This design was run with modified .lib files in place of the original ASAP7 PDK's. Gate delays, capacitances and power were changed (see the excerpt below), so these are not the results of the original ASAP7. The PDK's .lef, .gds and wire RC files are unchanged.

File: config.mk
export PLATFORM = asap7
export DESIGN_NAME = bram_access_arbiter
export DESIGN_NICKNAME = d
export VERILOG_FILES = /design/src/rtl/bram_access_arbiter.sv
export SDC_FILE = /design/constraint.sdc
export NUM_CORES = 1
export LEC_CHECK = 0
export ABC_AREA = 1
export BUFFER_PORTS_ARGS = -buffer_cell BUFx4_ASAP7_75t_R
export CORE_ASPECT_RATIO = 1.2
export CORE_UTILIZATION = 50
export CORNER = WC
export CTS_BUF_LIST = BUFx16f_ASAP7_75t_R
export DETAILED_ROUTE_END_ITERATION = 7
export HOLD_SLACK_MARGIN = 15.0
export PLACE_DENSITY = 0.88
export SETUP_SLACK_MARGIN = 5.0
export SYNTH_ARGS = -nofsm -noshare
export SYNTH_HDL_FRONTEND = slang
export SYNTH_SLANG_ARGS = --single-unit
export WC_NLDM_LIB_FILES = /design/modified/asap7sc7p5t_AO_RVT_SS_nldm_211120.lib /design/modified/asap7sc7p5t_INVBUF_RVT_SS_nldm_220122.lib /design/modified/asap7sc7p5t_OA_RVT_SS_nldm_211120.lib /design/modified/asap7sc7p5t_SIMPLE_RVT_SS_nldm_211120.lib /design/modified/asap7sc7p5t_SEQ_RVT_SS_nldm_220123.lib
File: constraint.sdc
# times in ps, capacitances in fF
create_clock -name wb_clk_i -period 430 [get_ports wb_clk_i]
set_input_delay 86 -clock wb_clk_i [delete_from_list [all_inputs] [get_ports wb_clk_i]]
set_output_delay 86 -clock wb_clk_i [all_outputs]
set_load 2 [all_outputs]
File: src/rtl/bram_access_arbiter.sv
// Two-requester arbiter (Wishbone firmware / accelerator) in front of a single-port BRAM.
// Define BRAM_ARB_WB_PRIO_EN for fixed WB priority; default is round-robin.
module bram_access_arbiter #(
    parameter int unsigned DELAYS    = 10,
    parameter logic [31:0] ADDR_MASK = 32'h0000_FFFF
) (
    input  logic        wb_clk_i,
    input  logic        wb_rst_n,
    input  logic        wbs_cyc_i,
    input  logic        wbs_stb_i,
    input  logic        wbs_we_i,
    input  logic [3:0]  wbs_sel_i,
    input  logic [31:0] wbs_adr_i,
    input  logic [31:0] wbs_dat_i,
    output logic        wbs_ack_o,
    output logic [31:0] wbs_dat_o,
    input  logic        acc_req_i,
    input  logic        acc_we_i,
    input  logic [3:0]  acc_sel_i,
    input  logic [31:0] acc_adr_i,
    input  logic [31:0] acc_dat_i,
    output logic        acc_gnt_o,
    output logic        acc_rvalid_o,
    output logic [31:0] acc_dat_o,
    output logic        bram_en_o,
    output logic [3:0]  bram_we_o,
    output logic [31:0] bram_adr_o,
    output logic [31:0] bram_dat_o,
    input  logic [31:0] bram_dat_i,
    output logic        busy_o
);

    localparam int unsigned CNT_W     = (DELAYS > 1) ? $clog2(DELAYS) : 1;
    localparam int unsigned CNT_LAST  = (DELAYS > 0) ? DELAYS - 1 : 0;
    localparam bit          HAS_WAIT  = (DELAYS != 0);

    typedef enum logic [1:0] {
        S_IDLE   = 2'd0,
        S_WAIT   = 2'd1,
        S_ACCESS = 2'd2,
        S_RESP   = 2'd3
    } state_t;

    typedef struct packed {
        logic        owner_acc;
        logic        we;
        logic [3:0]  sel;
        logic [31:0] adr;
        logic [31:0] dat;
    } cmd_t;

    state_t           state;
    state_t           state_nxt;
    cmd_t             cmd;
    logic [CNT_W-1:0] cnt;
    logic             wb_req;
    logic             grant;
    logic             pick_acc;

    assign wb_req = wbs_cyc_i & wbs_stb_i;
    assign grant  = (state == S_IDLE) & (wb_req | acc_req_i);

    // Owner selection on a tie: fixed WB priority or alternate away from the last owner.
`ifdef BRAM_ARB_WB_PRIO_EN
    assign pick_acc = acc_req_i & ~wb_req;
`else
    logic last_acc;

    assign pick_acc = acc_req_i & (~wb_req | ~last_acc);

    always_ff @(posedge wb_clk_i or negedge wb_rst_n) begin
        if (!wb_rst_n) begin
            last_acc <= 1'b1;
        end else if (grant) begin
            last_acc <= pick_acc;
        end
    end
`endif

    // State register
    always_ff @(posedge wb_clk_i or negedge wb_rst_n) begin
        if (!wb_rst_n) begin
            state <= S_IDLE;
        end else begin
            state <= state_nxt;
        end
    end

    // Next-state logic
    always_comb begin
        state_nxt = state;
        case (state)
            S_IDLE: begin
                if (grant) begin
                    state_nxt = HAS_WAIT ? S_WAIT : S_ACCESS;
                end
            end
            S_WAIT: begin
                if (!cmd.owner_acc && !wbs_cyc_i) begin
                    state_nxt = S_IDLE;
                end else if (cnt == CNT_W'(CNT_LAST)) begin
                    state_nxt = S_ACCESS;
                end
            end
            S_ACCESS: state_nxt = S_RESP;
            S_RESP:   state_nxt = S_IDLE;
            default:  state_nxt = S_IDLE;
        endcase
    end

    // Command latch and wait counter
    always_ff @(posedge wb_clk_i or negedge wb_rst_n) begin
        if (!wb_rst_n) begin
            cmd <= '0;
            cnt <= '0;
        end else begin
            if (grant) begin
                cmd.owner_acc <= pick_acc;
                cmd.we        <= pick_acc ? acc_we_i  : wbs_we_i;
                cmd.sel       <= pick_acc ? acc_sel_i : wbs_sel_i;
                cmd.adr       <= pick_acc ? acc_adr_i : wbs_adr_i;
                cmd.dat       <= pick_acc ? acc_dat_i : wbs_dat_i;
            end
            if ((state == S_WAIT) && (state_nxt == S_WAIT)) begin
                cnt <= cnt + CNT_W'(1);
            end else begin
                cnt <= '0;
            end
        end
    end

    // Output decode; read data is passed straight through from the BRAM register
    always_comb begin
        wbs_ack_o    = 1'b0;
        wbs_dat_o    = '0;
        acc_gnt_o    = 1'b0;
        acc_rvalid_o = 1'b0;
        acc_dat_o    = '0;
        bram_en_o    = 1'b0;
        bram_we_o    = '0;
        busy_o       = 1'b0;
        bram_adr_o   = cmd.adr & ADDR_MASK;
        bram_dat_o   = cmd.dat;
        case (state)
            S_IDLE: begin
                acc_gnt_o = grant & pick_acc & wb_rst_n;
            end
            S_WAIT: begin
                busy_o = 1'b1;
            end
            S_ACCESS: begin
                busy_o    = 1'b1;
                bram_en_o = 1'b1;
                bram_we_o = cmd.sel & {4{cmd.we}};
            end
            S_RESP: begin
                busy_o    = 1'b1;
                bram_en_o = 1'b1;
                if (cmd.owner_acc) begin
                    acc_rvalid_o = 1'b1;
                    acc_dat_o    = bram_dat_i;
                end else begin
                    wbs_ack_o = wbs_cyc_i;
                    wbs_dat_o = bram_dat_i;
                end
            end
            default: ;
        endcase
    end

endmodule
File: asap7_excerpts/config.mk
# Excerpt of asap7/config.mk
# A value set with ?= is a default, which the design's own settings replace.
export DONT_USE_CELLS          = *x1p*_ASAP7* *xp*_ASAP7*
export DONT_USE_CELLS          += SDF* ICG*
export PLACE_DENSITY ?= 0.60
export MIN_ROUTING_LAYER       ?= M2
export MIN_CLK_ROUTING_LAYER   ?= M4
export MAX_ROUTING_LAYER       ?= M7
File: asap7_excerpts/tech.lef
# Excerpt of asap7/lef/asap7_tech_1x_201209.lef
LAYER M1
  TYPE ROUTING ;
  DIRECTION VERTICAL ;
  PITCH 0.036 ;
  WIDTH 0.018 ;
END M1
LAYER M2
  TYPE ROUTING ;
  DIRECTION HORIZONTAL ;
  WIDTH 0.018 ;
  PITCH 0.045 0.036 ;
END M2
LAYER M3
  TYPE ROUTING ;
  DIRECTION VERTICAL ;
  PITCH 0.036 ;
  WIDTH 0.018 ;
END M3
LAYER M4
  TYPE ROUTING ;
  DIRECTION HORIZONTAL ;
  PITCH 0.048 ;
  WIDTH 0.024 ;
END M4
LAYER M5
  TYPE ROUTING ;
  DIRECTION VERTICAL ;
  PITCH 0.048 ;
  WIDTH 0.024 ;
END M5
LAYER M6
  TYPE ROUTING ;
  DIRECTION HORIZONTAL ;
  PITCH 0.064 ;
  WIDTH 0.032 ;
END M6
LAYER M7
  TYPE ROUTING ;
  DIRECTION VERTICAL ;
  PITCH 0.064 ;
  WIDTH 0.032 ;
  TYPE ROUTING ;
  DIRECTION VERTICAL ;
END M7
# Excerpt of asap7/lef/asap7sc7p5t_28_R_1x_220121a.lef
SITE asap7sc7p5t
  CLASS CORE ;
  SIZE 0.054 BY 0.270 ;
END asap7sc7p5t
File: asap7_excerpts/setRC.tcl
# Excerpt of asap7/setRC.tcl
# kohm/um and fF/um, for estimates until the routed wires are extracted.
set_layer_rc -layer M2 -resistance 4.62311E-02 -capacitance 1.84542E-01
set_layer_rc -layer M3 -resistance 3.63251E-02 -capacitance 1.53955E-01
set_layer_rc -layer M4 -resistance 2.03083E-02 -capacitance 1.89434E-01
set_layer_rc -layer M5 -resistance 1.93005E-02 -capacitance 1.71593E-01
set_layer_rc -layer M6 -resistance 1.18619E-02 -capacitance 1.76146E-01
set_layer_rc -layer M7 -resistance 1.25311E-02 -capacitance 1.47030E-01
set_wire_rc -signal -resistance 3.23151E-02 -capacitance 1.73323E-01
set_wire_rc -clock -resistance 5.13971E-02 -capacitance 1.44549E-01
File: asap7_excerpts/modified/cells.lib
/* modified .lib (not the original values) */
/* Excerpt of the modified library that the flow read. It holds, for a selection of cell families,
   the type with the most total area after synthesis of run 1. Some cells of the worst setup path
   after layout of run 1 are included. Some of that path's arcs have their delay table, with only
   the index points near the path's slews and loads. The other tables are samples, cut to their
   first index points. All files have the units and conditions of the first. Other cells, attributes
   and tables are omitted. */
/* /design/modified/asap7sc7p5t_AO_RVT_SS_nldm_211120.lib (modified) */
library (asap7sc7p5t_AO_RVT_SS_nldm_211120) {
  delay_model : table_lookup;
  capacitive_load_unit (1,ff);
  leakage_power_unit : "1pW";
  time_unit : "1ps";
  voltage_unit : "1V";
  input_threshold_pct_fall : 50;
  input_threshold_pct_rise : 50;
  nom_voltage : 0.63;
  output_threshold_pct_fall : 50;
  output_threshold_pct_rise : 50;
  slew_lower_threshold_pct_fall : 10;
  slew_lower_threshold_pct_rise : 10;
  slew_upper_threshold_pct_fall : 90;
  slew_upper_threshold_pct_rise : 90;
  lu_table_template (delay_template_7x7_x1) {
    variable_1 : input_net_transition;
    variable_2 : total_output_net_capacitance;
  }
  cell (AOI21x1_ASAP7_75t_R) {
    area : 0.11664;
    leakage_power () {
      value : 2170.52;
    }
    pin (Y) {
      direction : output;
      function : "(!A1 * !B) + (!A2 * !B)";
      max_capacitance : 23.04;
      timing () {
        related_pin : "A1";
        timing_sense : negative_unate;
        timing_type : combinational;
        cell_rise (delay_template_7x7_x1) {
          index_1 ("5, 10");
          index_2 ("0.36, 0.72, 1.44");
          values ( \
            "16.6214, 20.0137, 26.5454", \
            "18.2621, 21.6791, 28.3053" \
          );
        }
      }
    }
    pin (A1) {
      direction : input;
      capacitance : 0.967683;
    }
    pin (A2) {
      direction : input;
      capacitance : 0.832231;
    }
    pin (B) {
      direction : input;
      capacitance : 1.00237;
    }
  }
}
/* /design/modified/asap7sc7p5t_INVBUF_RVT_SS_nldm_220122.lib (modified) */
library (asap7sc7p5t_INVBUF_RVT_SS_nldm_211120) {
  lu_table_template (delay_template_7x7_x1) {
    variable_1 : input_net_transition;
    variable_2 : total_output_net_capacitance;
  }
  cell (BUFx2_ASAP7_75t_R) {
    area : 0.0729;
    leakage_power () {
      value : 1508.72;
    }
    pin (Y) {
      direction : output;
      function : "A";
      max_capacitance : 92.16;
    }
    pin (A) {
      direction : input;
      capacitance : 0.541955;
    }
  }
  cell (BUFx4_ASAP7_75t_R) {
    area : 0.10206;
    pin (Y) {
      direction : output;
      function : "A";
      max_capacitance : 184.32;
      timing () {
        related_pin : "A";
        timing_sense : positive_unate;
        timing_type : combinational;
        cell_rise (delay_template_7x7_x1) {
          index_1 ("20, 40, 80");
          index_2 ("2.88, 5.76");
          values ( \
            "31.4912, 36.3335", \
            "37.713, 42.5254", \
            "48.4443, 53.3589" \
          );
        }
      }
    }
    pin (A) {
      direction : input;
      capacitance : 0.547182;
    }
  }
  cell (INVx2_ASAP7_75t_R) {
    area : 0.05832;
    leakage_power () {
      value : 1018.3;
    }
    pin (Y) {
      direction : output;
      function : "!A";
      max_capacitance : 92.16;
      timing () {
        related_pin : "A";
        timing_sense : negative_unate;
        timing_type : combinational;
        cell_rise (delay_template_7x7_x1) {
          index_1 ("5, 10, 20");
          index_2 ("1.44, 2.88, 5.76");
          values ( \
            "6.93438, 10.4469, 17.4163", \
            "8.20755, 11.7754, 18.7387", \
            "10.8225, 14.5415, 21.5015" \
          );
        }
      }
    }
    pin (A) {
      direction : input;
      capacitance : 1.0317;
    }
  }
}
/* /design/modified/asap7sc7p5t_OA_RVT_SS_nldm_211120.lib (modified) */
library (asap7sc7p5t_OA_RVT_SS_nldm_211120) {
  lu_table_template (delay_template_7x7_x1) {
    variable_1 : input_net_transition;
    variable_2 : total_output_net_capacitance;
  }
  power_lut_template (power_template_7x7_x1) {
    variable_1 : input_transition_time;
    variable_2 : total_output_net_capacitance;
  }
  cell (OAI21x1_ASAP7_75t_R) {
    area : 0.11664;
    leakage_power () {
      value : 1470.09;
    }
    pin (Y) {
      direction : output;
      function : "(!A1 * !A2) + (!B)";
      max_capacitance : 46.08;
      timing () {
        related_pin : "A1";
        timing_sense : negative_unate;
        timing_type : combinational;
        cell_rise (delay_template_7x7_x1) {
          index_1 ("5, 10");
          index_2 ("0.72, 1.44, 2.88");
          values ( \
            "11.0318, 14.4455, 21.1679", \
            "12.0617, 15.4591, 22.2299" \
          );
        }
      }
      internal_power () {
        related_pin : "B";
        when : "(!A1 * A2)";
        rise_power (power_template_7x7_x1) {
          index_1 ("5, 10, 20");
          index_2 ("0.72, 1.44");
          values ( \
            "0.21606, 0.218763", \
            "0.212219, 0.214917", \
            "0.20704, 0.210674" \
          );
        }
      }
    }
    pin (A1) {
      direction : input;
      capacitance : 0.956263;
    }
    pin (A2) {
      direction : input;
      capacitance : 0.813161;
    }
    pin (B) {
      direction : input;
      capacitance : 1.08583;
    }
  }
}
/* /design/modified/asap7sc7p5t_SIMPLE_RVT_SS_nldm_211120.lib (modified) */
library (asap7sc7p5t_SIMPLE_RVT_SS_nldm_211120) {
  lu_table_template (delay_template_7x7_x1) {
    variable_1 : input_net_transition;
    variable_2 : total_output_net_capacitance;
  }
  power_lut_template (power_template_7x7_x1) {
    variable_1 : input_transition_time;
    variable_2 : total_output_net_capacitance;
  }
  cell (AND3x1_ASAP7_75t_R) {
    area : 0.08748;
    leakage_power () {
      value : 2171.23;
    }
    pin (Y) {
      direction : output;
      function : "(A * B * C)";
      max_capacitance : 46.08;
      timing () {
        related_pin : "A";
        timing_sense : positive_unate;
        timing_type : combinational;
        cell_rise (delay_template_7x7_x1) {
          index_1 ("20, 40, 80");
          index_2 ("0.72, 1.44, 2.88");
          values ( \
            "40.0233, 46.4801, 57.7392", \
            "46.4696, 52.906, 64.1563", \
            "56.3795, 62.9921, 74.5647" \
          );
        }
      }
      internal_power () {
        related_pin : "C";
        rise_power (power_template_7x7_x1) {
          index_1 ("5, 10");
          index_2 ("0.72, 1.44, 2.88");
          values ( \
            "0.0912712, 0.0946629, 0.0981503", \
            "0.089093, 0.0924094, 0.0958933" \
          );
        }
      }
    }
    pin (A) {
      direction : input;
      capacitance : 0.548668;
    }
    pin (B) {
      direction : input;
      capacitance : 0.511133;
    }
    pin (C) {
      direction : input;
      capacitance : 0.510343;
    }
  }
  cell (NAND2x1_ASAP7_75t_R) {
    area : 0.08748;
    leakage_power () {
      value : 836.318;
    }
    pin (Y) {
      direction : output;
      function : "(!A) + (!B)";
      max_capacitance : 46.08;
      timing () {
        related_pin : "A";
        timing_sense : negative_unate;
        timing_type : combinational;
        cell_rise (delay_template_7x7_x1) {
          index_1 ("5, 10");
          index_2 ("0.72, 1.44");
          values ( \
            "21.1347, 27.8362", \
            "23.4562, 30.2152" \
          );
        }
      }
    }
    pin (A) {
      direction : input;
      capacitance : 1.01739;
    }
    pin (B) {
      direction : input;
      capacitance : 1.01689;
    }
  }
  cell (NOR2x1_ASAP7_75t_R) {
    area : 0.08748;
    leakage_power () {
      value : 1325.48;
    }
    pin (Y) {
      direction : output;
      function : "(!A * !B)";
      max_capacitance : 46.08;
      timing () {
        related_pin : "B";
        timing_sense : negative_unate;
        timing_type : combinational;
        cell_rise (delay_template_7x7_x1) {
          index_1 ("40, 80");
          index_2 ("0.72, 1.44");
          values ( \
            "25.0017, 32.7715", \
            "31.0079, 41.227" \
          );
        }
      }
    }
    pin (A) {
      direction : input;
      capacitance : 0.959009;
    }
    pin (B) {
      direction : input;
      capacitance : 0.974767;
    }
  }
  cell (OR2x2_ASAP7_75t_R) {
    area : 0.08748;
    leakage_power () {
      value : 2531.06;
    }
    pin (Y) {
      direction : output;
      function : "(A) + (B)";
      max_capacitance : 92.16;
      timing () {
        related_pin : "A";
        timing_sense : positive_unate;
        timing_type : combinational;
        cell_rise (delay_template_7x7_x1) {
          index_1 ("5, 10, 20");
          index_2 ("1.44, 2.88, 5.76");
          values ( \
            "28.6251, 34.4477, 44.9861", \
            "30.6914, 36.5085, 47.0801", \
            "34.6068, 40.4088, 50.955" \
          );
        }
      }
    }
    pin (A) {
      direction : input;
      capacitance : 0.477764;
    }
    pin (B) {
      direction : input;
      capacitance : 0.491689;
    }
  }
  cell (TIEHIx1_ASAP7_75t_R) {
    area : 0.04374;
    leakage_power () {
      value : 1.5235;
    }
    pin (H) {
      direction : output;
      function : "1";
    }
  }
  cell (XNOR2x2_ASAP7_75t_R) {
    area : 0.16038;
    leakage_power () {
      value : 5051.14;
    }
    pin (Y) {
      direction : output;
      function : "(A * B) + (!A * !B)";
      max_capacitance : 92.16;
      timing () {
        related_pin : "A";
        timing_sense : positive_unate;
        timing_type : combinational;
        when : "B";
        cell_rise (delay_template_7x7_x1) {
          index_1 ("5, 10");
          index_2 ("1.44, 2.88");
          values ( \
            "24.8139, 29.3934", \
            "25.8437, 30.4248" \
          );
        }
      }
    }
    pin (A) {
      direction : input;
      capacitance : 0.938279;
    }
    pin (B) {
      direction : input;
      capacitance : 0.893143;
    }
  }
}
/* /design/modified/asap7sc7p5t_SEQ_RVT_SS_nldm_220123.lib (modified) */
library (asap7sc7p5t_SEQ_RVT_SS_nldm_220123) {
  lu_table_template (delay_template_7x7) {
    variable_1 : input_net_transition;
    variable_2 : total_output_net_capacitance;
  }
  power_lut_template (passive_power_template_7x1) {
    variable_1 : input_transition_time;
  }
  cell (DFFASRHQNx1_ASAP7_75t_R) {
    area : 0.37908;
    leakage_power () {
      value : 3724.08;
    }
    pin (QN) {
      direction : output;
      function : "IQN";
      max_capacitance : 46.08;
      timing () {
        related_pin : "CLK";
        timing_sense : non_unate;
        timing_type : rising_edge;
        cell_fall (delay_template_7x7) {
          index_1 ("10, 20");
          index_2 ("2.88, 5.76");
          values ( \
            "82.485, 98.5031", \
            "85.3577, 101.383" \
          );
        }
      }
    }
    pin (CLK) {
      direction : input;
      capacitance : 0.447001;
      internal_power () {
        when : "(!D * !RESETN * !SETN * !QN)";
        rise_power (passive_power_template_7x1) {
          index_1 ("5, 10, 20");
          values ( \
            "0.231372, 0.229659, 0.226945" \
          );
        }
      }
    }
    pin (D) {
      direction : input;
      capacitance : 0.543645;
    }
    pin (RESETN) {
      direction : input;
      capacitance : 0.725146;
    }
    pin (SETN) {
      direction : input;
      capacitance : 1.0572;
    }
    ff (IQN,IQNN) {
      clear : "!SETN";
      clocked_on : "CLK";
      next_state : "!D";
      preset : "!RESETN";
    }
  }
}
Results with the modified .lib:
# Yosys cells after proc, flatten, opt, wreduce, memory -nomap -nowiden

Index checks and enable logic that the tools add are counted.
W data, S select, Z words.

Flip-flop bits (word level): 61
Output and inout port bits: 137
Logic and storage cells: 52
Bits of input ports: 175

Eq/ne operators: 5
Reductions and logical operators: 7
$add $sub $neg: 1
Bitwise logic cells: 10
Mux-type cells: 21

Operators with widths:

| operator              | count |
|---|---|
| $mux W32              | 5 |
| $mux W16              | 1 |
| $mux W4               | 3 |
| $mux W1               | 8 |
| $pmux W2 S4           | 1 |
| $mux W2               | 3 |
| $and A1 B1 Y1         | 5 |
| $add A4 B1 Y4 const B | 1 |
| $and A4 B4 Y4         | 1 |
| $eq A2 B1 Y1 const B  | 2 |
| $eq A2 B2 Y1 const B  | 2 |
| $eq A4 B4 Y1 const B  | 1 |
| $reduce_or A3 Y1      | 1 |
| $logic_and A1 B1 Y1   | 2 |
| $logic_not A1 Y1      | 2 |
| $logic_not A2 Y1      | 1 |
| $not A1 Y1            | 2 |
| $or A1 B1 Y1          | 2 |
| $reduce_or A2 Y1      | 1 |

# Depth between registers and ports, before layout

Gate-level depths: netlist of run 1.

Depth after elaboration: 8
Mapped depth: 7
Depth with buffers taken out: 7

# Least setup slack after synthesis of run 1

Ideal clock, no wire load.

Kind: reg2out
From: register state[1]
To: output acc_dat_o[12]
Setup slack: 99.8 ps
Stages on the path, launching flop included: 5
Buffers on the path: 2
Data required time: 344.0 ps
Arrival time: 244.2 ps
Path through: DFFASRHQNx1 NOR2x1 BUFx3 BUFx3 AND3x1

Word-level cells in the longest chain between the ends: 2

RTL lines:

| what                   | line | source |
|---|---|---|
| start, declared        | 52   | `state_t state;` |
| start signal, assigned | 85   | `state <= state_nxt;` |
| $eq A2 B2 Y1           | 144  | `case (state)` |
| $mux W32               | 144  |  |
| end, declared          | 24   | `output logic [31:0] acc_dat_o,` |

No other way between the ends.

# Worst setup path in the final report of run 1

From: register state[0]
To: output acc_dat_o[6]

Same word-level chain as after synthesis.

# Cells and area after synthesis of run 1, for the excerpt's cell types

Instances and area:

| library cell                 | count | area of all instances (µm²) |
|---|---|---|
| DFFASRHQNx1                  | 61    | 23.124 |
| OAI21x1                      | 115   | 13.414 |
| AND3x1                       | 72    | 6.299 |
| BUFx2                        | 76    | 5.540 |
| NOR2x1                       | 60    | 5.249 |
| NAND2x1                      | 56    | 4.899 |
| INVx2                        | 45    | 2.624 |
| XNOR2x2                      | 1     | 0.160 |
| AOI21x1                      | 1     | 0.117 |
| OR2x2                        | 1     | 0.087 |
| TIEHIx1                      | 1     | 0.044 |
| types not in the excerpt (9) | 53    | 6.211 |
| all cells                    | 542   | 67.768 |

# Cell delays on the worst setup path of the routed design of run 1

Loads are pin plus wire capacitance. Wire resistance can move a delay away from a plain table lookup.

Kind: reg2out
Clock arrival at the launching flip-flop: 53.8 ps

Arc by arc:

| library cell | arc       | edges        | input wire delay (ps) | input slew (ps) | fanout | load (fF) | cell delay (ps) |
|---|---|---|---|---|---|---|---|
| DFFASRHQNx1  | CLK to QN | rise to fall | 0.0                   | 11.6            | 4      | 3.91      | 88.4 |
| NOR2x1       | B to Y    | fall to rise | 0.4                   | 56.4            | 1      | 1.22      | 33.5 |
| BUFx10       | A to Y    | rise to rise | 0.0                   | 42.7            | 65     | 41.79     | 50.3 |
| AND3x1       | A to Y    | rise to rise | 12.2                  | 71.3            | 1      | 0.90      | 55.8 |
| BUFx4        | A to Y    | rise to rise | 0.1                   | 26.4            | 1      | 2.13      | 32.2 |

Arrival time: 326.9 ps
Data required time: 344.0 ps
Setup slack: 17.1 ps

Results with the modified .lib:
==> results.sh, run 1 <==
export IMPL_grt_pass1_wl_um=2730
export IMPL_finalSetupTns_ps=0
export IMPL_cp_max_fo=65
export IMPL_leakagePower_nw=1080
export IMPL_clk_latency_ps=54
export IMPL_cp_data_required_time_ps=344
export IMPL_worst_slew_pin_slew_ps=159
export IMPL_gr_total_overflow=0
export IMPL_p_int_mw=0.604
export IMPL_n_antenna_cell=0
export IMPL_maxSlewHeadroom_pct=50.4
export IMPL_crit_path_end_kind="output pin"
export IMPL_holdWs_ps=66.5
export IMPL_routabilityCongestion=0.590
export IMPL_grt_pass1_vias=5502
export IMPL_cts_buffer_depth=2
export IMPL_finalHoldViolCount=0
export IMPL_drt_initial_drc_count=89
export IMPL_ys_seq_area_share_pct=34.1
export IMPL_ir_worst_vdd_mv=5.33
export IMPL_regArea_um2=23.1
export IMPL_cts_tree="built"
export IMPL_setup_viol=0
export IMPL_root_buffer="BUFx16f"
export IMPL_final_cells=898
export IMPL_core_area_um2=131
export IMPL_hold_class="input port to register"
export IMPL_routed_via_count=5582
export IMPL_multi_input_area_um2=31.0
export IMPL_routed_wl_um=1760
export IMPL_fp_dieW_um=12.6
export IMPL_clk_pin_slew_ps=12
export IMPL_fill_cells=690
export IMPL_cp_slowest_stage_delay_ps=88
export IMPL_clock_skew_final_ps=5.80
export IMPL_gr_usage_all_layers_pct=11.4
export IMPL_pwr_share_seq_pct=28.5
export IMPL_syn_avg_cell_area_um2=0.125
export IMPL_drc=0
export IMPL_netlist_instances=542
export IMPL_numCtsBuffers=9
export IMPL_finalCriticalPeriod_ps=413
export IMPL_crit_chain="NOR2x1, BUFx10, AND3x1, BUFx4"
export IMPL_vias_per_cell=6.22
export IMPL_design_die_area_um2=186
export IMPL_p_sw_share_pct=37.2
export IMPL_clkPwrFrac_pct=22.0
export IMPL_worstPathArrival_ps=327
export IMPL_final_layout_size_suffix_gt1_share_pct=42.4
export IMPL_combPwrFrac_pct=49.4
export IMPL_max_freq_mhz=2420
export IMPL_final_cell_mix="BUFx4, OAI21x1, AND3x1"
export IMPL_die_y_um=14.8
export IMPL_grt_setup_unrepaired="false"
export IMPL_yosys_warnings=1
export IMPL_htree_levels=3
export IMPL_fin_nets=977
export IMPL_initial_utilization_pct=51.6
export IMPL_synthToLayoutAreaGrowth_pct=41.3
export IMPL_dp_cells=883
export IMPL_place_hpwl_um=1410
export IMPL_p_sw_mw=0.358
export IMPL_worstSetupPathType="register to output pin"
export IMPL_yosysUniqueCellTypes=20
export IMPL_status="finished, final reports clean"
export IMPL_cp_slowest_cell="DFFASRHQNx1"
export IMPL_slew_violations=0
export IMPL_final_common_cell="BUFx4"
export IMPL_max_cap_violations=0
export IMPL_netlist_area_um2=67.8
export IMPL_ant_nets=0
export IMPL_cts_sinks=61
export IMPL_power_per_cell_area_nw_per_um2=10100
export IMPL_rows=46
export IMPL_first_pass_iters=4
export IMPL_rrSetupSlack_ps=57
export IMPL_grt_max_degree=66
export IMPL_routedWlPerCell_um=1.96
export IMPL_post_cts_repair_setup_buffers=0
export IMPL_num_io_pins=312
export IMPL_period_share_pct=96.0
export IMPL_critPathLaunchType="register"
export IMPL_port_buffers=263
export IMPL_ys_ff_latch=61
[area by class of cell]
cell class / instances / area share (%)
Clock buffer: 10 / 3.35
Clock inverter: 5 / 0.365
Inverter: 67 / 4.16
Multi-Input combinational cell: 312 / 32.4
Sequential cell: 61 / 24.1
Tap cell: 92 / 2.80
Tie cell: 77 / 3.52
Timing Repair Buffer: 274 / 29.3
[registers in the layout, summed over array words and instances, names as in the netlist]
| name | cells |
|---|---|
| cmd | 6 |
| state | 2 |
| cnt | 4 |
| bram_adr_o | 16 |
| bram_dat_o | 32 |
| last_acc | 1 |
[kinds of logic (layout without fill, tap and decap cells)]
| family | after synthesis | in the layout | synth area share, % |
|---|---|---|---|
| flip-flops | 61 | 61 | 34.1 |
| other | 2 | 77 | 0.129 |
| AO/OA/AOI/OAI | 117 | 117 | 20.3 |
| buffers and inverters | 167 | 356 | 20.0 |
| AND/OR/NAND/NOR | 193 | 193 | 25.0 |
| XOR/XNOR | 2 | 2 | 0.473 |
[Yosys cell counts (all sizes together)]
master       n  area, µm²
CKINVDC      1      0.437
OR2          1     0.0875
AND3        72       6.30
OA31         1      0.219
NAND2       56       4.90
BUF        100       9.56
DFFASRHQN   61       23.1
XNOR2        1      0.160
OAI21      115       13.4
AND2         4      0.408
XOR2         1      0.160
TIELO        1     0.0437
NOR2        60       5.25
INV         66       3.54
TIEHI        1     0.0437
AOI21        1      0.117
[what timing repair did]
action,4_1_cts,5_1_grt
cloned,0,0
pin swaps,0,0
endpoints found under the setup margin,7,45
resized for setup,1,2
hold buffers,0,0
[layer usage]
metal,track usage [%],vias to the layer above,wire length (µm)
M1,-,2092,-
M2,21.8,2848,534
M3,22.4,449,823
M4,4.77,193,186
M5,7.46,0,216
M6,0,0,0
M7,0,-,0
[worst max-delay path, delay by kind of cell (launching register included)]
family	cells	cell delay, ps
AND/OR/NAND/NOR	2	89
flip-flops	1	88
buffers and inverters	2	83
[per-stage QoR]
stage          instance area [µm²]  util, %  setup slack (ps)  power (mW)
2_1_floorplan                 71.0        -              99.8       0.687
3_3_place_gp                  92.1     70.1              64.5       0.746
3_5_place_dp                  92.1     70.1              58.1       0.753
4_1_cts                       95.7     72.8              9.49       0.967
5_1_grt                       95.8     72.9              8.49       0.998
6_report                      95.8     72.9              17.1       0.963
[path summary, 6_finish.rpt]
path                                       from                         end  cells past startpoint
max                          state[0]$_DFF_PN0_                acc_dat_o[6]                      4
min                                wbs_dat_i[3]   bram_dat_o[3]$_DFFE_PN0P_                      3
max reg2reg                  state[1]$_DFF_PN0_  bram_dat_o[15]$_DFFE_PN0P_                      7
min reg2reg                last_acc$_DFFE_PN1P_        last_acc$_DFFE_PN1P_                      1
max in group asynchronous              wb_rst_n        last_acc$_DFFE_PN1P_                      2
min in group asynchronous              wb_rst_n          state[1]$_DFF_PN0_                      2
[power by group through the flow]
stage	clock (mW)	combinational, mW	sequential (mW)
floorplan	0	0.411	0.276
global placement	0	0.470	0.276
detailed placement	0	0.476	0.277
CTS	0.213	0.479	0.275
global route	0.219	0.501	0.278
finish	0.212	0.476	0.275
Note: power is estimated with default switching activity, not from simulation.
==> inputs of run 2 (changes only) <==
--- a/config.mk
+++ b/config.mk
@@ -14,6 +14,7 @@
 export DETAILED_ROUTE_END_ITERATION = 7
 export HOLD_SLACK_MARGIN = 15.0
 export PLACE_DENSITY = 0.88
+export RECOVER_POWER = 25
 export SETUP_SLACK_MARGIN = 5.0
 export SYNTH_ARGS = -nofsm -noshare
 export SYNTH_HDL_FRONTEND = slang
Results with the modified .lib:
==> run 2 against run 1 <==
Compared with the run above:
- the run now ends with max-slew violations unresolved
- critical path depth unchanged
- global-route usage unchanged
- largest power group unchanged
- final area about the same
- die area unchanged
- non-clock buffer count unchanged
- utilization about the same
- clock skew about the same
- fmax unchanged
- flip-flop and latch count unchanged
- worst setup slack unchanged
==> results.sh, run 2 (synthesis gave the netlist of run 1 again) <==
export IMPL_rr_worst_depth=7
export IMPL_fill_cells=690
export IMPL_rows=46
export IMPL_dp_cells=883
export IMPL_numCtsBuffers=9
export IMPL_finalCriticalPeriod_ps=413
export IMPL_drt_initial_drc_count=89
export IMPL_final_layout_size_suffix_gt1_share_pct=42.4
export IMPL_crit_family="simple AND/OR/NAND/NOR gates"
export IMPL_port_buffers=263
export IMPL_finalSetupTns_ps=0
export IMPL_vias_per_cell=6.22
export IMPL_largest_register_ffs=32
export IMPL_n_antenna_cell=0
export IMPL_die_y_um=14.8
export IMPL_routabilityCongestion=0.590
export IMPL_cts_sinks=61
export IMPL_first_pass_iters=4
export IMPL_num_io_pins=312
export IMPL_fin_nets=977
export IMPL_finalHoldViolCount=0
export IMPL_final_common_cell="BUFx4"
export IMPL_clock_skew_final_ps=5.80
export IMPL_gr_usage_all_layers_pct=11.4
export IMPL_place_hpwl_um=1410
export IMPL_clk_latency_ps=54
export IMPL_cp_slowest_cell="DFFASRHQNx1"
export IMPL_setup_viol=0
export IMPL_grt_setup_unrepaired="false"
export IMPL_max_cap_violations=0
export IMPL_crit_chain="NOR2x1, BUFx10, AND3x1, BUFx4"
export IMPL_design_die_area_um2=186
export IMPL_worst_path_stages=4
export IMPL_postCtsHoldBufs=0
export IMPL_final_cell_mix="BUFx4, OAI21x1, AND3x1"
export IMPL_drc=0
export IMPL_slew_violations=62
export IMPL_cts_tree="built"
export IMPL_grt_pass1_vias=5502
export IMPL_cp_slowest_stage_delay_ps=88
export IMPL_multi_input_area_um2=31.0
export IMPL_cts_buffer_depth=2
export IMPL_final_cells=898
export IMPL_initial_utilization_pct=51.6
export IMPL_cp_data_required_time_ps=344
export IMPL_worstPathArrival_ps=327
export IMPL_grt_pass1_wl_um=2730
export IMPL_dr_wl_m4_um=186
export IMPL_synthToLayoutAreaGrowth_pct=41.3
export IMPL_ant_nets=0
export IMPL_power_per_cell_area_nw_per_um2=10100
export IMPL_violations="max-slew violations"
export IMPL_hold_class="input port to register"
export IMPL_fp_dieW_um=12.6
export IMPL_worst_slew_pin_slew_ps=342
export IMPL_period_share_pct=96.0
export IMPL_status="finished with violations"
export IMPL_rrSetupSlack_ps=57
export IMPL_clk_pin_slew_ps=12
export IMPL_crit_buf_inv=2
export IMPL_root_buffer="BUFx16f"
export IMPL_leakagePower_nw=1080
export IMPL_wl_m3_um=823
export IMPL_max_freq_mhz=2420
export IMPL_ir_worst_vdd_mv=5.33
export IMPL_worstSetupPathType="register to output pin"
export IMPL_routed_via_count=5582
export IMPL_htree_levels=3
export IMPL_crit_path_end_kind="output pin"
export IMPL_post_cts_repair_setup_buffers=0
export IMPL_gr_total_overflow=0
export IMPL_grt_max_degree=66
export IMPL_min_path_cells=3
export IMPL_maxSlewHeadroom_pct=-6.79
export IMPL_core_area_um2=131
export IMPL_critPathLaunchType="register"
export IMPL_routed_wl_um=1760
export IMPL_regArea_um2=23.1
export IMPL_m2Wirelength_um=534
export IMPL_routedWlPerCell_um=1.96
export IMPL_cp_max_fo=65
run 2: power by group:
| group | total, mW | internal, mW | switching [mW] |
|---|---|---|---|
| clock network | 0.212 | 0.149 | 0.0629 |
| registers | 0.275 | 0.245 | 0.0303 |
| logic | 0.476 | 0.210 | 0.265 |
run 2: routing by layer:
layer / track usage [%] / part of all wire (%) / vias to the layer above
M3: 22.4 / 47 / 449
M7: 0 / 0 / -
M2: 21.8 / 30 / 2848
M1: - / - / 2092
M5: 7.46 / 12 / 0
M6: 0 / 0 / 0
M4: 4.77 / 11 / 193
run 2: area by class of cell:
cell class	count	share of cell area [%]
clock buffer	10	3.35
timing repair buffer	274	29.3
inverter	67	4.16
clock inverter	5	0.366
tap	92	2.80
sequential	61	24.2
tie	77	3.52
multi-input combinational	312	32.4
run 2: through the flow:
| stage | area, µm² | hold WS [ps] | total power [mW] | setup WS, ps | utilization (%) |
|---|---|---|---|---|---|
| after floorplan | 71.0 | 52.6 | 0.687 | 99.8 | - |
| after global placement | 92.1 | 71.1 | 0.746 | 64.5 | 70.1 |
| after detailed placement | 92.1 | 72.6 | 0.753 | 58.1 | 70.1 |
| after CTS | 95.7 | 65.9 | 0.967 | 9.49 | 72.8 |
| after global routing | 95.7 | 66.8 | 0.998 | 8.49 | 72.8 |
| final | 95.7 | 66.5 | 0.963 | 17.1 | 72.8 |
run 2: final timing paths:
kind | startpoint | end
setup / recovery | state[0]$_DFF_PN0_ | acc_dat_o[6]
setup reg to reg | state[1]$_DFF_PN0_ | bram_dat_o[15]$_DFFE_PN0P_
max in group asynchronous | wb_rst_n | last_acc$_DFFE_PN1P_
hold reg to reg | last_acc$_DFFE_PN1P_ | last_acc$_DFFE_PN1P_
min in group asynchronous | wb_rst_n | state[1]$_DFF_PN0_
hold / removal | wbs_dat_i[3] | bram_dat_o[3]$_DFFE_PN0P_
run 2: what timing repair did:
action	in CTS	in global routing
gates resized for setup	1	2
setup endpoints to repair	7	45
endpoints found under the hold margin	0	0
run 2: worst register-to-register path: cells and delay by family, from the launching register on:
kind | cells | stage delay, ps
buffers and inverters | 3 | 109
flip-flops | 1 | 71
AO/OA/AOI/OAI | 3 | 125
AND/OR/NAND/NOR | 1 | 39
==> inputs of run 3 (changes only) <==
--- a/config.mk
+++ b/config.mk
@@ -13,7 +13,7 @@
 export CTS_BUF_LIST = BUFx16f_ASAP7_75t_R
 export DETAILED_ROUTE_END_ITERATION = 7
 export HOLD_SLACK_MARGIN = 15.0
-export PLACE_DENSITY = 0.88
+export PLACE_DENSITY = 0.95
 export RECOVER_POWER = 25
 export SETUP_SLACK_MARGIN = 5.0
 export SYNTH_ARGS = -nofsm -noshare
Results with the modified .lib:
==> run 3 against run 2 <==
Compared with the run above:
- the flow still finishes with violations (max-slew violations)
- count of clock-buffer cells in the layout decreased by 1
- sequential share of layout area increased by 0.14 points
- combinational power about the same
- critical path type unchanged
- largest cell class unchanged
- largest power group unchanged
- highest routed layer unchanged
==> results.sh, run 3 (synthesis gave the netlist of run 1 again) <==
export IMPL_status="finished with violations"
export IMPL_violations="max-slew violations"
export IMPL_hp_start="wbs_dat_i[15]"
export IMPL_max_cap_violations=0
export IMPL_leakagePower_nw=1070
export IMPL_drt_initial_drc_count=104
export IMPL_ant_nets=0
export IMPL_routabilityCongestion=0.605
export IMPL_maxSlewHeadroom_pct=-5.95
export IMPL_grt_pass1_wl_um=2760
export IMPL_regArea_um2=23.1
export IMPL_design_die_area_um2=186
export IMPL_clk_pin_slew_ps=12
export IMPL_final_layout_size_suffix_gt1_share_pct=42.0
export IMPL_power_mw=0.947
export IMPL_power_per_cell_area_nw_per_um2=9950
export IMPL_root_buffer="BUFx16f"
export IMPL_r2r_start="state[1]$_DFF_PN0_"
export IMPL_core_area_um2=131
export IMPL_cts_tree="built"
export IMPL_ir_worst_vdd_mv=4.54
export IMPL_worstPathArrival_ps=322
export IMPL_grt_pass1_vias=5558
export IMPL_routed_via_count=5610
export IMPL_initial_utilization_pct=51.6
export IMPL_rows=46
export IMPL_largest_register_ffs=32
export IMPL_critPathLaunchType="register"
export IMPL_cp_slowest_cell="DFFASRHQNx1"
export IMPL_clock_skew_final_ps=3.35
export IMPL_multi_input_area_um2=31.0
export IMPL_vias_per_cell=6.28
export IMPL_dr_wl_m4_um=244
export IMPL_cts_sinks=61
export IMPL_first_pass_iters=4
export IMPL_min_path_cells=3
export IMPL_worst_slew_pin_slew_ps=339
export IMPL_cp_slowest_stage_delay_ps=88
export IMPL_rrSetupSlack_ps=72
export IMPL_drc=0
export IMPL_slew_violations=62
export IMPL_worstHoldEndpoint="bram_dat_o[15]$_DFFE_PN0P_"
export IMPL_worstSetupPathType="register to output pin"
export IMPL_m2Wirelength_um=515
export IMPL_num_io_pins=312
export IMPL_clk_latency_ps=51
export IMPL_final_common_cell="BUFx4"
export IMPL_cp_max_fo=65
export IMPL_final_cell_mix="BUFx4, OAI21x1, AND3x1"
export IMPL_synthToLayoutAreaGrowth_pct=40.4
export IMPL_routed_wl_um=1810
export IMPL_crit_chain="NOR2x1, BUFx10, AND3x1, BUFx4"
export IMPL_grt_setup_unrepaired="false"
export IMPL_die_y_um=14.8
export IMPL_n_antenna_cell=0
export IMPL_period_share_pct=95.0
export IMPL_place_hpwl_um=1420
export IMPL_setup_viol=0
export IMPL_fin_nets=974
export IMPL_wl_m3_um=854
export IMPL_postCtsHoldBufs=0
export IMPL_finalSetupTns_ps=0
export IMPL_routedWlPerCell_um=2.02
export IMPL_gr_total_overflow=0
export IMPL_finalHoldViolCount=0
export IMPL_hold_class="input port to register"
export IMPL_grt_max_degree=66
export IMPL_max_freq_mhz=2450
export IMPL_cp_data_required_time_ps=344
export IMPL_fill_cells=694
export IMPL_gr_usage_all_layers_pct=11.6
export IMPL_numCtsBuffers=9
export IMPL_r2r_end="bram_dat_o[0]$_DFFE_PN0P_"
export IMPL_finalCriticalPeriod_ps=408
export IMPL_fp_dieW_um=12.6
export IMPL_rr_worst_depth=7
export IMPL_cts_buffer_depth=2
export IMPL_port_buffers=263
export IMPL_htree_levels=3
export IMPL_crit_path_end_kind="output pin"
[run 3: changes by cell type in the layout (fill, tap and decap cells not counted)]
cell | previous run | this run
BUFx10 | 1 | 2
BUFx16f | 10 | 9
BUFx2 | 4 | 3
BUFx3 | 2 | 1
BUFx5 | 3 | 1
INVx1 | 22 | 23
INVx4 | 2 | 1
[run 3: power by group]
part / leakage (nW) / internal (mW) / switching (mW)
registers: 132 / 0.245 / 0.0312
clock network: 53.7 / 0.134 / 0.0589
logic: 886 / 0.210 / 0.267
total: 1070 / 0.588 / 0.357
[run 3: critical path, delay by kind of cell, from the launching register on]
kind	cells	cell delay, ps
AND/OR/NAND/NOR	2	88
buffers and inverters	2	84
flip-flops	1	88
[run 3: stage by stage]
step	util (%)	std cells	hold WS (ps)	setup WS (ps)	cell area [µm²]
after global routing	72.4	894	67.6	8.27	95.2
final	72.4	894	68.2	21.7	95.2
after global placement	69.9	879	70.4	62.0	91.9
after floorplan	-	617	52.6	99.8	71.0
after CTS	72.4	893	66.9	8.42	95.1
after detailed placement	69.9	879	72.7	55.5	91.9
[run 3: how the worst max path moves through the flow]
| stage | from | to | cells past startpoint |
|---|---|---|---|
| finish | state[0]$_DFF_PN0_ | wbs_dat_o[3] | 4 |
| global route | state[0]$_DFF_PN0_ | acc_dat_o[13] | 4 |
| CTS | state[1]$_DFF_PN0_ | acc_dat_o[13] | 4 |
| detailed placement | state[1]$_DFF_PN0_ | acc_dat_o[13] | 4 |
| global placement | state[1]$_DFF_PN0_ | acc_dat_o[13] | 4 |
| floorplan | state[1]$_DFF_PN0_ | acc_dat_o[12] | 4 |
[run 3: area by class of cell]
cell class              count  share of cell area (%)
clock buffers               9                    3.03
clock inverters             5                   0.322
inverters                  67                    4.18
multi-input cells         312                    32.6
flip-flops and latches     61                    24.3
well taps                  92                    2.82
tie cells                  77                    3.54
repair buffers            271                    29.2
[run 3: repair_timing]
item / 4_1_cts / 5_1_grt
resized for setup: 1 / 1
endpoints found under the hold margin: 0 / 0
setup buffers: 0 / 1
setup endpoints to repair: 4 / 42
[run 3: per-layer routing]
metal	part of all wire, %	up-vias	track usage [%]
M7	0	-	0
M6	0	0	0
M5	11	0	6.68
M4	13	197	5.95
M3	47	532	22.8
M2	28	2796	21.9
M1	-	2085	-
